<file path="config.mk">
export PLATFORM = ihp-sg13g2
export DESIGN_NAME = fir_fold_sched
export DESIGN_NICKNAME = d
export VERILOG_FILES = /design/src/rtl/fir_fold_sched.sv
export SDC_FILE = /design/constraint.sdc
export NUM_CORES = 1
export LEC_CHECK = 0
export ABC_AREA = 1
export ABC_CLOCK_PERIOD_IN_PS = 1050
export BUFFER_PORTS_ARGS = -buffer_cell sg13g2_buf_2
export CORE_UTILIZATION = 52
export DETAILED_ROUTE_END_ITERATION = 6
export PLACE_DENSITY = 0.78
export SLEW_MARGIN = 20
export SYNTH_ARGS = -nofsm -noshare
export SYNTH_HDL_FRONTEND = slang
export SYNTH_SLANG_ARGS = --single-unit
</file>
<file path="constraint.sdc">
create_clock -name clk100_i -period 1.05 [get_ports clk100_i]
set_input_delay 0.1575 -clock clk100_i [delete_from_list [all_inputs] [get_ports clk100_i]]
set_output_delay 0.1575 -clock clk100_i [all_outputs]
set_load 0.02 [all_outputs]
</file>
<file path="src/rtl/fir_fold_sched.sv">
// Sequencer for a folded TAPS-tap FIR: drives input reads, coefficient select,
// accumulator load/enable and output writes. Define FIR_SCHED_ABORT_EN to add abort_i.
module fir_fold_sched #(
  parameter int TAPS    = 5,
  parameter int N_IN    = 256,
  parameter int ADDR_W  = 8,
  parameter int SEL_W   = 3,
  parameter int MAC_LAT = 2
) (
  input  logic              clk100_i,
  input  logic              reset_i,
  input  logic              start_i,
`ifdef FIR_SCHED_ABORT_EN
  input  logic              abort_i,
`endif
  output logic              busy_o,
  output logic              done_o,
  output logic              in_rd_en_o,
  output logic [ADDR_W-1:0] in_addr_o,
  output logic [SEL_W-1:0]  coef_sel_o,
  output logic              acc_ld_o,
  output logic              acc_en_o,
  output logic              out_wr_en_o,
  output logic [ADDR_W-1:0] out_addr_o
);

  typedef enum logic [1:0] {
    IDLE  = 2'd0,
    RUN   = 2'd1,
    DRAIN = 2'd2,
    DONE  = 2'd3
  } state_t;

  localparam int                 L      = MAC_LAT - 1;
  localparam logic [ADDR_W-1:0]  J_LAST = ADDR_W'(N_IN - TAPS);
  localparam logic [SEL_W-1:0]   K_LAST = SEL_W'(TAPS - 1);

  state_t             state_q, state_d;
  logic [ADDR_W-1:0]  j_q, j_d;
  logic [SEL_W-1:0]   k_q, k_d;
  logic               issue;
  logic               abort_req;

  // Tag pipe: one entry per issue, aligned with the product at the accumulator.
  logic               vld_q   [MAC_LAT];
  logic               first_q [MAC_LAT];
  logic               last_q  [MAC_LAT];
  logic [ADDR_W-1:0]  tj_q    [MAC_LAT];
  logic               wr_vld_q;
  logic [ADDR_W-1:0]  wr_j_q;

`ifdef FIR_SCHED_ABORT_EN
  assign abort_req = abort_i && ((state_q == RUN) || (state_q == DRAIN));
`else
  assign abort_req = 1'b0;
`endif

  always_comb begin
    state_d = state_q;
    j_d     = j_q;
    k_d     = k_q;
    issue   = 1'b0;
    case (state_q)
      IDLE: begin
        if (start_i) begin
          state_d = RUN;
          j_d     = '0;
          k_d     = '0;
        end
      end
      RUN: begin
        issue = 1'b1;
        if (k_q == K_LAST) begin
          k_d = '0;
          if (j_q == J_LAST) begin
            state_d = DRAIN;
          end else begin
            j_d = j_q + ADDR_W'(1);
          end
        end else begin
          k_d = k_q + SEL_W'(1);
        end
      end
      // The pass ends once the write of the last output has been presented.
      DRAIN: begin
        if (wr_vld_q && (wr_j_q == J_LAST)) begin
          state_d = DONE;
        end
      end
      DONE: begin
        state_d = IDLE;
      end
      default: begin
        state_d = IDLE;
      end
    endcase
  end

  always_ff @(posedge clk100_i) begin
    if (!reset_i || abort_req) begin
      state_q <= IDLE;
      j_q     <= '0;
      k_q     <= '0;
      for (int i = 0; i < MAC_LAT; i++) begin
        vld_q[i]   <= 1'b0;
        first_q[i] <= 1'b0;
        last_q[i]  <= 1'b0;
        tj_q[i]    <= '0;
      end
      wr_vld_q <= 1'b0;
      wr_j_q   <= '0;
    end else begin
      state_q <= state_d;
      j_q     <= j_d;
      k_q     <= k_d;
      // Issue stage -> tag pipe entry 0
      vld_q[0]   <= issue;
      first_q[0] <= issue && (k_q == '0);
      last_q[0]  <= issue && (k_q == K_LAST);
      tj_q[0]    <= j_q;
      // Tag pipe stages 1..MAC_LAT-1
      for (int i = 1; i < MAC_LAT; i++) begin
        vld_q[i]   <= vld_q[i-1];
        first_q[i] <= first_q[i-1];
        last_q[i]  <= last_q[i-1];
        tj_q[i]    <= tj_q[i-1];
      end
      // Accumulator stage -> write stage
      wr_vld_q <= vld_q[L] && last_q[L];
      wr_j_q   <= tj_q[L];
    end
  end

  assign busy_o      = (state_q != IDLE);
  assign done_o      = (state_q == DONE);
  assign in_rd_en_o  = issue;
  assign in_addr_o   = issue ? (j_q + ADDR_W'(TAPS - 1) - ADDR_W'(k_q)) : '0;
  assign coef_sel_o  = issue ? k_q : '0;
  assign acc_ld_o    = vld_q[L] && first_q[L];
  assign acc_en_o    = vld_q[L] && !first_q[L];
  assign out_wr_en_o = wr_vld_q;
  assign out_addr_o  = wr_vld_q ? wr_j_q : '0;

endmodule

</file>
==> impl_metrics.yaml, run 1 <==
timing:
  finalSetupViolCount: 24
  clock_skew_ps: 6.38
  hold_viol_final: 0
  rsz0062_at_grt: "true"
  finalCritPeriodShare: 1.51
  drv_fanout: 0
  fin_ws_ps: -538
  max_freq_mhz: 630
  worst_pin_slew_ps: 195
  fin_crit_ps: 1590
  relSlewSlack: 0.922
  slew_viol_final: 0
logic_synthesis:
  ys_seq_area_frac: 0.548
  synthTopCellsByCount: "inv_1 (57), nand2_1 (57), dfrbpq_1 (44)"
  syn-cell-area_mm2: 0.00393
  synth_warnings: 1
  ys_ff_latch: 44
  synth_area_leaders: "dfrbpq_1 (55%), nand2_1 (11%), inv_1 (7.9%)"
  netlist_instances: 270
  synth_top_area_frac: 0.548
  netlist-cell-type-count: 27
  yosysTopAreaCell: "dfrbpq_1"
  syn_avg_cell_area_um2: 14.6
  synth_top_flop_cell: "dfrbpq_1"
detailed_routing:
  ant_nets: 0
  routed_wl_um: 7890
  via_per_inst: 4.94
  route.vias.total: 2160
  wire_per_inst_um: 18.1
  drc: 0
  drt_iter0_markers: 205
  drt_pass1_iterations: 5
global_routing:
  antenna_found_initial: 0
  grt.overflow.total: 0
  grt_max_degree: 9
  grt_usage: 0.0713
  grt_pass1_vias: 1930
  grt_pass1_wl_um: 11700
worst_setup_path:
  worstSetupEndpointType: "output pin"
  rrSetupSlack_ps: -330
  cp.required_ps: 890
  r2r-start: "k_q[2]$_SDFFE_PN0P_"
  critPathKind: "reg -> out"
  reg2reg_to: "j_q[7]$_SDFFE_PN0P_"
  r2r_cells: 12
  startpoint_type: "register"
  crit_fanout: 4
  cp.arrival_ps: 1430
placed_design:
  dp_hpwl_um: 5110
  io_buffer_count: 27
  gp_congestion: 0.484
  dpl.cell_count: 392
layout:
  postLayoutCoreUtil: 0.779
  diodes: 0
  drive_gt1_frac: 0.265
  instances_no_fill: 437
  layout.nets: 438
  syn_to_final_growth_pct: 42.3
die:
  start_util: 0.547
  core_mm2: 0.00719
  fp.dieW_um: 122
  dieArea_mm2: 0.0149
  num_rows: 22
  dieHeight_um: 122
  nWellTaps: 0
  ios: 28
run_status:
  status: "complete, but fails checks"
  violations: "negative setup slack"
clock_network:
  ctsHoldBuffers: 0
  clockRootBuffer: "buf_4"
  cts_tree: "built"
  htree_levels: 3
  clk_latency_ps: 220
  clk_pin_slew_ps: 50
  cts_buffers: 9
  cts_max_path_buffers: 2
  cts_sinks: 44
hold_path:
  hold_class: "in -> reg"
  hold_start: "reset_i"
  hold_path_end: "tj_q[0][0]$_SDFF_PN0_"
  min_path_cells: 3
pwr:
  p_per_area_mw_per_mm2: 762
  total_power_mw: 4.26
  p_leak_nw: 139
  vdd_drop_max_uv: 8750
job:
  maxCapViolations: 0
-- layout make-up --
type / instances / area (µm²)
Sequential cell: 44 / 2170
Fill cell: 286 / 1590
Multi-Input combinational cell: 159 / 1530
Timing Repair Buffer: 118 / 1080
Inverter: 59 / 345
Tie cell: 44 / 319
Clock buffer: 9 / 131
Clock inverter: 4 / 21.8
-- critical path, cell delays in order, from the launching register on --
cell and delay, ps:
dfrbpq_2 210, xor2_1 180, nor2_2 80, o21ai_1 110
buf_2 130, nand2_2 60, nand2_2 40, nand3_1 100
nand3_1 60, nand2_1 70, nor2b_2 80, buf_8 90
-- sequential cells by signal, indices dropped and copies added, names as in the netlist --
name         count
first_q          2
j_q              8
k_q              3
last_q           2
out_wr_en_o      1
state_q          2
tj_q            16
vld_q            2
wr_j_q           8
-- logic make-up after synthesis --
logic type / synth area share
xor+xnor: 0.0295
buf+inv: 0.102
flops: 0.548
compound gates: 0.0595
other cells: 0.00185
simple gates: 0.258
-- worst max-delay path by stage --
| stage | startpoint | endpoint | depth (start not counted) |
|---|---|---|---|
| finish | j_q[2]$_SDFFE_PN0P_ | in_addr_o[6] | 11 |
| global route | j_q[2]$_SDFFE_PN0P_ | in_addr_o[5] | 9 |
| CTS | j_q[1]$_SDFFE_PN0P_ | in_addr_o[6] | 11 |
| detailed placement | j_q[1]$_SDFFE_PN0P_ | in_addr_o[6] | 11 |
| global placement | j_q[1]$_SDFFE_PN0P_ | in_addr_o[6] | 11 |
| floorplan | k_q[1]$_SDFFE_PN0P_ | in_addr_o[5] | 7 |
-- routing by layer --
layer,part of all wire,global-route usage,wire length [µm],up-vias
Metal5,0.0016,0,13,-
Metal4,0.12,0.00257,914,6
Metal3,0.36,0.0882,2800,147
Metal2,0.53,0.210,4160,878
Metal1,-,-,-,1129
-- metrics by stage --
stage / area (µm²) / hold slack [ps] / setup TNS [ps] / worst slack [ps]
final: 5590 / 164 / -5270 / -538
after global routing: 5590 / 150 / -7360 / -669
after CTS: 5340 / 155 / -3970 / -415
after detailed placement: 4880 / 246 / -1590 / -210
after global placement: 4880 / 242 / -1110 / -151
after floorplan: 4270 / 241 / -205 / -82.1
-- cells in the final DEF (no fill, tap or decap), drive strengths merged, types with 6 or more instances in the layout --
cell    instances
o21ai          13
a21oi          10
buf           127
dfrbpq         44
nor2           33
nor2b           7
nand2          63
tiehi          44
inv            63
nor3            9
nand3           6
-- power breakdown --
group	switching (mW)	internal [mW]	total, mW
combinational	0.637	0.504	1.14
clock	0.353	0.326	0.679
sequential	0.0420	2.40	2.44
-- what timing repair did --
| item | CTS | global route |
|---|---|---|
| setup buffers | 32 | 21 |
| pin swaps | 15 | 24 |
| setup endpoints to repair | 25 | 23 |
| cloned | 0 | 0 |
| resized for setup | 24 | 43 |
Power figures use the tool's default switching activity.
==> inputs of run 2 (changes only) <==
CORE_UTILIZATION = 50   (was 52)
PLACE_DENSITY = 0.75   (was 0.78)
==> run 2 against run 1 <==
  * The flow still finishes with violations (negative setup slack)
  * Critical endpoint unchanged
  * First-iteration DRC count fell by 49%
  * Core utilization fell by 5.8 points
  * Non-clock buffer count fell by 9
  * Critical path depth rose by 1
==> impl_metrics.yaml, run 2 (synthesized netlist as in run 1, its figures left out) <==
hold_path:
  hold_class: "in -> reg"
pwr:
  total_power_mw: 4.32
  vdd_drop_max_uv: 4980
  p_leak_nw: 166
  p_per_area_mw_per_mm2: 780
run_status:
  violations: "negative setup slack"
  status: "complete, but fails checks"
detailed_routing:
  dr_wl_metal3_um: 2540
  route.vias.total: 1964
  via_per_inst: 4.56
  drt_pass1_iterations: 4
  wire_per_inst_um: 16.5
  routed_wl_um: 7120
  wl_metal4_um: 320
  drc: 0
  wl_metal2_um: 4250
  drt_iter0_markers: 104
  ant_nets: 0
timing:
  worst_pin_slew_ps: 205
  clock_skew_ps: 8.82
  max_freq_mhz: 669
  hold_viol_final: 0
  rsz0062_at_grt: "true"
  finalCritPeriodShare: 1.42
  drv_fanout: 0
  fin_crit_ps: 1500
  finalSetupViolCount: 21
  slew_viol_final: 0
  relSlewSlack: 0.918
  fin_ws_ps: -446
worst_setup_path:
  critPathKind: "reg -> out"
  crit_fanout: 4
  cp.arrival_ps: 1340
  worstSetupEndpointType: "output pin"
  rrSetupSlack_ps: -390
  cp.required_ps: 890
  startpoint_type: "register"
layout:
  reg.largest.list: "tj_q: 16 flops, j_q: 8 flops, wr_j_q: 8 flops"
  postLayoutCoreUtil: 0.721
  syn_to_final_growth_pct: 40.8
  diodes: 0
  largest_reg_flops: 16
  mostFrequentLayoutCell: "buf_1"
  n_fill_cell: 362
  layout.nets: 429
  top_register: "tj_q"
  instances_no_fill: 431
  most-common-layout-cells: "buf_1 (69), inv_1 (59), nand2_1 (54)"
  drive_gt1_frac: 0.246
placed_design:
  dpl.cell_count: 396
  dp_hpwl_um: 4930
  io_buffer_count: 27
  gp_congestion: 0.491
global_routing:
  antenna_found_initial: 0
  grt_usage: 0.0649
  grt_pass1_vias: 1978
  grt.overflow.total: 0
  grt_max_degree: 9
  grt_pass1_wl_um: 11300
clock_network:
  htree_levels: 3
  clk_latency_ps: 230
  ctsHoldBuffers: 0
  cts_buffers: 9
  cts_max_path_buffers: 2
  clk_pin_slew_ps: 50
  clockRootBuffer: "buf_4"
  cts_tree: "built"
  cts_sinks: 44
die:
  fp.dieW_um: 124
  core_mm2: 0.00768
  dieHeight_um: 124
  start_util: 0.512
  nWellTaps: 0
  ios: 28
  dieArea_mm2: 0.0153
  num_rows: 23
job:
  maxCapViolations: 0
-- run 2: cell types whose count changed in the layout (fill, tap and decap cells not counted), moves of 2 or more --
cell,change
buf_8,-2
nor2_1,+3
nor2_2,-3
buf_2,-3
-- run 2: path summary, 6_finish.rpt --
kind                                       startpoint                    end  cells after the start
worst min register to register  tj_q[1][7]$_SDFF_PN0_   wr_j_q[7]$_SDFF_PN0_                      2
worst max-delay path              k_q[2]$_SDFFE_PN0P_           in_addr_o[6]                     12
worst min-delay path                          reset_i  tj_q[0][6]$_SDFF_PN0_                      3
worst max register to register    k_q[1]$_SDFFE_PN0P_    j_q[2]$_SDFFE_PN0P_                     13
-- run 2: per-layer routing --
metal   part of all wire  vias up  GRT usage
Metal4             0.045        0    0.00277
Metal2              0.60      798      0.188
Metal3              0.36       51     0.0839
Metal1                 -     1115          -
Metal5                 0        -          0
-- run 2: cell type report --
cell class,count,area [µm²],share of cell area
Tie cell,44,319,0.0577
Sequential cell,44,2170,0.392
Clock buffer,12,152,0.0275
Multi-Input combinational cell,159,1520,0.275
Timing Repair Buffer,109,1010,0.182
Inverter,59,343,0.0619
Clock inverter,4,21.8,0.00393
-- run 2: timing repair --
item / CTS / global route
endpoints found under the setup margin: 20 / 24
setup buffers: 35 / 8
resized for setup: 29 / 26
pin swaps: 18 / 11
-- run 2: through the flow --
step / worst slack (ps) / hold slack, ps / setup TNS, ps / cell area [µm²]
after floorplan: -82.1 / 241 / -205 / 4270
after global placement: -162 / 242 / -1220 / 4900
after detailed placement: -224 / 243 / -1580 / 4910
after CTS: -407 / 133 / -4170 / 5450
after global routing: -594 / 151 / -7350 / 5540
final: -446 / 153 / -5560 / 5540
-- run 2: power by group --
| group | switching, mW | internal [mW] |
|---|---|---|
| Sequential | 0.0393 | 2.40 |
| Clock | 0.369 | 0.358 |
| Combinational | 0.629 | 0.523 |
-- run 2: worst max-delay path, cell delays in order, from the launching register on --
cell and delay, ps:
dfrbpq_2 200, buf_1 90, buf_2 100, nand2_2 60, xnor2_1 80, buf_2 110
nand2_2 70, nand2_2 40, nand3_1 90, nand2_1 50, nand2b_1 50, nor2b_2 90
buf_8 80
==> inputs of run 3 (changes only) <==
--- a/constraint.sdc
+++ b/constraint.sdc
@@ -3,2 +3,2 @@
 set_output_delay 0.1575 -clock clk100_i [all_outputs]
-set_load 0.02 [all_outputs]
+set_load 0.01 [all_outputs]
==> run 3 against run 2 <==
  * Die area unchanged
  * Combinational power is essentially flat
  * The run still ends with negative setup slack unresolved
  * Global-route usage barely moved
  * Critical endpoint unchanged
  * Critical path depth unchanged
  * Largest power group unchanged
  * Wire length up 2.5%
  * Flip-flop and latch count stayed put
  * Via count up 2.7%
  * Largest cell class unchanged
==> impl_metrics.yaml, run 3 (synthesized netlist as in run 1, its figures left out) <==
run_status:
  status: "complete, but fails checks"
  violations: "negative setup slack"
placed_design:
  dp_hpwl_um: 4920
  io_buffer_count: 27
  dpl.cell_count: 393
  gp_congestion: 0.481
detailed_routing:
  via_per_inst: 4.63
  route.vias.total: 2018
  drt_iter0_markers: 152
  routed_wl_um: 7300
  drc: 0
  wire_per_inst_um: 16.7
  ant_nets: 0
  drt_pass1_iterations: 4
timing:
  max_freq_mhz: 645
  finalCritPeriodShare: 1.48
  clock_skew_ps: 4.58
  worst_pin_slew_ps: 204
  rsz0062_at_grt: "true"
  relSlewSlack: 0.919
  slew_viol_final: 0
  drv_fanout: 0
  fin_ws_ps: -499
  hold_viol_final: 0
  fin_crit_ps: 1550
  finalSetupViolCount: 19
die:
  start_util: 0.512
  core_mm2: 0.00768
  dieArea_mm2: 0.0153
  nWellTaps: 0
  num_rows: 23
  fp.dieW_um: 124
  ios: 28
  dieHeight_um: 124
clock_network:
  cts_max_path_buffers: 2
  clockRootBuffer: "buf_4"
  htree_levels: 3
  cts_sinks: 44
  clk_latency_ps: 220
  cts_tree: "built"
  cts_buffers: 9
  clk_pin_slew_ps: 40
pwr:
  p_per_area_mw_per_mm2: 787
  p_sw_mw: 1.04
  p_leak_nw: 167
  pwr-share-seq: 0.562
  power_frac_comb: 0.272
  clkPwrFrac: 0.166
  vdd_drop_max_uv: 8450
  p_int_mw: 3.29
  p_sw_frac: 0.241
layout:
  most-common-layout-cells: "buf_1 (72), inv_1 (55), nand2_1 (52)"
  instances_no_fill: 436
  mostFrequentLayoutCell: "buf_1"
  diodes: 0
  postLayoutCoreUtil: 0.717
  n_fill_cell: 353
  layout.nets: 434
  largest_reg_flops: 16
  syn_to_final_growth_pct: 40.1
  top_register: "tj_q"
  reg.largest.list: "tj_q: 16 flops, j_q: 8 flops, wr_j_q: 8 flops"
  drive_gt1_frac: 0.250
worst_setup_path:
  reg2reg_to: "j_q[7]$_SDFFE_PN0P_"
  r2r-start: "k_q[1]$_SDFFE_PN0P_"
  crit_chain: "xor2_1 -> buf_1 -> nand2_2 -> o21ai_1 -> buf_2 -> nand2_2 -> nand2_2 -> nand3_1 -> nand2_1 -> nand2b_1 -> nor2b_2 -> buf_2"
  rrSetupSlack_ps: -330
  cp_num_buf_inv: 3
  path_delay_family: "simple AND/OR/NAND/NOR gates"
  slowest_stage: "dfrbpq_2"
  crit_path_frequent_cell: "nand2_2"
  crit_start: "k_q[2]$_SDFFE_PN0P_"
  endpoint: "in_addr_o[6]"
  cp.required_ps: 890
  startpoint_type: "register"
  cp_num_cells: 12
  max_stage_delay_ps: 200
  crit_fanout: 4
  worstSetupEndpointType: "output pin"
  critPathKind: "reg -> out"
  r2r_cells: 13
  cp.arrival_ps: 1390
job:
  maxCapViolations: 0
hold_path:
  hold_class: "in -> reg"
global_routing:
  grt.overflow.total: 0
  grt_pass1_wl_um: 11300
  grt_pass1_vias: 1891
  antenna_found_initial: 0
  grt_usage: 0.0651
  grt_max_degree: 9
[run 3: cell types whose count changed in the layout (fill, tap and decap cells not counted), moves of 3 or more]
| cell | before | now |
|---|---|---|
| inv_1 | 59 | 55 |
| buf_8 | 7 | 2 |
| inv_2 | 2 | 6 |
| buf_2 | 35 | 42 |
| buf_1 | 69 | 72 |
[run 3: worst reg2reg max path, stage by stage (launching register included)]
cell and delay, ps:
dfrbpq_2 200, buf_1 90, nor2_2 60, inv_2 30
o21ai_1 140, nand2_2 100, nor2_2 70, o21ai_1 50
buf_2 110, buf_2 90, nor2_2 90, nand2_2 70
xnor2_1 100, nor2_1 60
[run 3: what timing repair did]
action / in CTS / in global routing
resized for setup: 38 / 25
setup endpoints to repair: 21 / 22
hold buffers: 0 / 0
setup buffers: 28 / 13
pin swaps: 12 / 23
[run 3: per-stage QoR]
stage | power (mW) | setup slack, ps | instance area [µm²] | hold WS [ps] | setup TNS [ps]
6_report | 4.33 | -499 | 5510 | 122 | -4910
3_5_place_dp | 3.19 | -189 | 4860 | 246 | -1420
5_1_grt | 4.54 | -622 | 5510 | 99.0 | -6750
3_3_place_gp | 3.16 | -136 | 4860 | 243 | -915
2_1_floorplan | 2.88 | -42.3 | 4250 | 241 | -99.2
4_1_cts | 4.15 | -397 | 5360 | 112 | -3450
[run 3: layout make-up]
cell class	instances	area, µm²	area share
clock buffers	12	152	0.0277
repair buffers	114	974	0.177
flip-flops and latches	44	2170	0.394
inverters	59	367	0.0666
multi-input cells	159	1500	0.273
tie cells	44	319	0.0580
clock inverters	4	21.8	0.00395
[run 3: worst min path at each step]
stage	start	end	depth (start not counted)
final	reset_i	tj_q[1][5]$_SDFF_PN0_	3
after global placement	tj_q[0][2]$_SDFF_PN0_	tj_q[1][2]$_SDFF_PN0_	2
after detailed placement	tj_q[1][0]$_SDFF_PN0_	wr_j_q[0]$_SDFF_PN0_	2
after global routing	reset_i	tj_q[1][6]$_SDFF_PN0_	3
after CTS	reset_i	tj_q[1][6]$_SDFF_PN0_	3
after floorplan	first_q[0][0]$_SDFF_PN0_	first_q[0][1]$_SDFF_PN0_	2
[run 3: power by group through the flow]
| stage | registers (mW) | logic, mW | clock network [mW] |
|---|---|---|---|
| after floorplan | 2.46 | 0.420 | 0 |
| after global placement | 2.45 | 0.702 | 0 |
| after detailed placement | 2.46 | 0.732 | 0 |
| after CTS | 2.43 | 0.970 | 0.751 |
| after global routing | 2.44 | 1.27 | 0.832 |
| final | 2.43 | 1.18 | 0.721 |
[run 3: routing by layer]
metal | share of wire | wire, µm | vias to the layer above | global-route usage
Metal1 | - | - | 1131 | -
Metal5 | 0 | 0 | - | 0
Metal3 | 0.35 | 2550 | 71 | 0.0869
Metal4 | 0.049 | 357 | 0 | 0
Metal2 | 0.60 | 4380 | 816 | 0.187
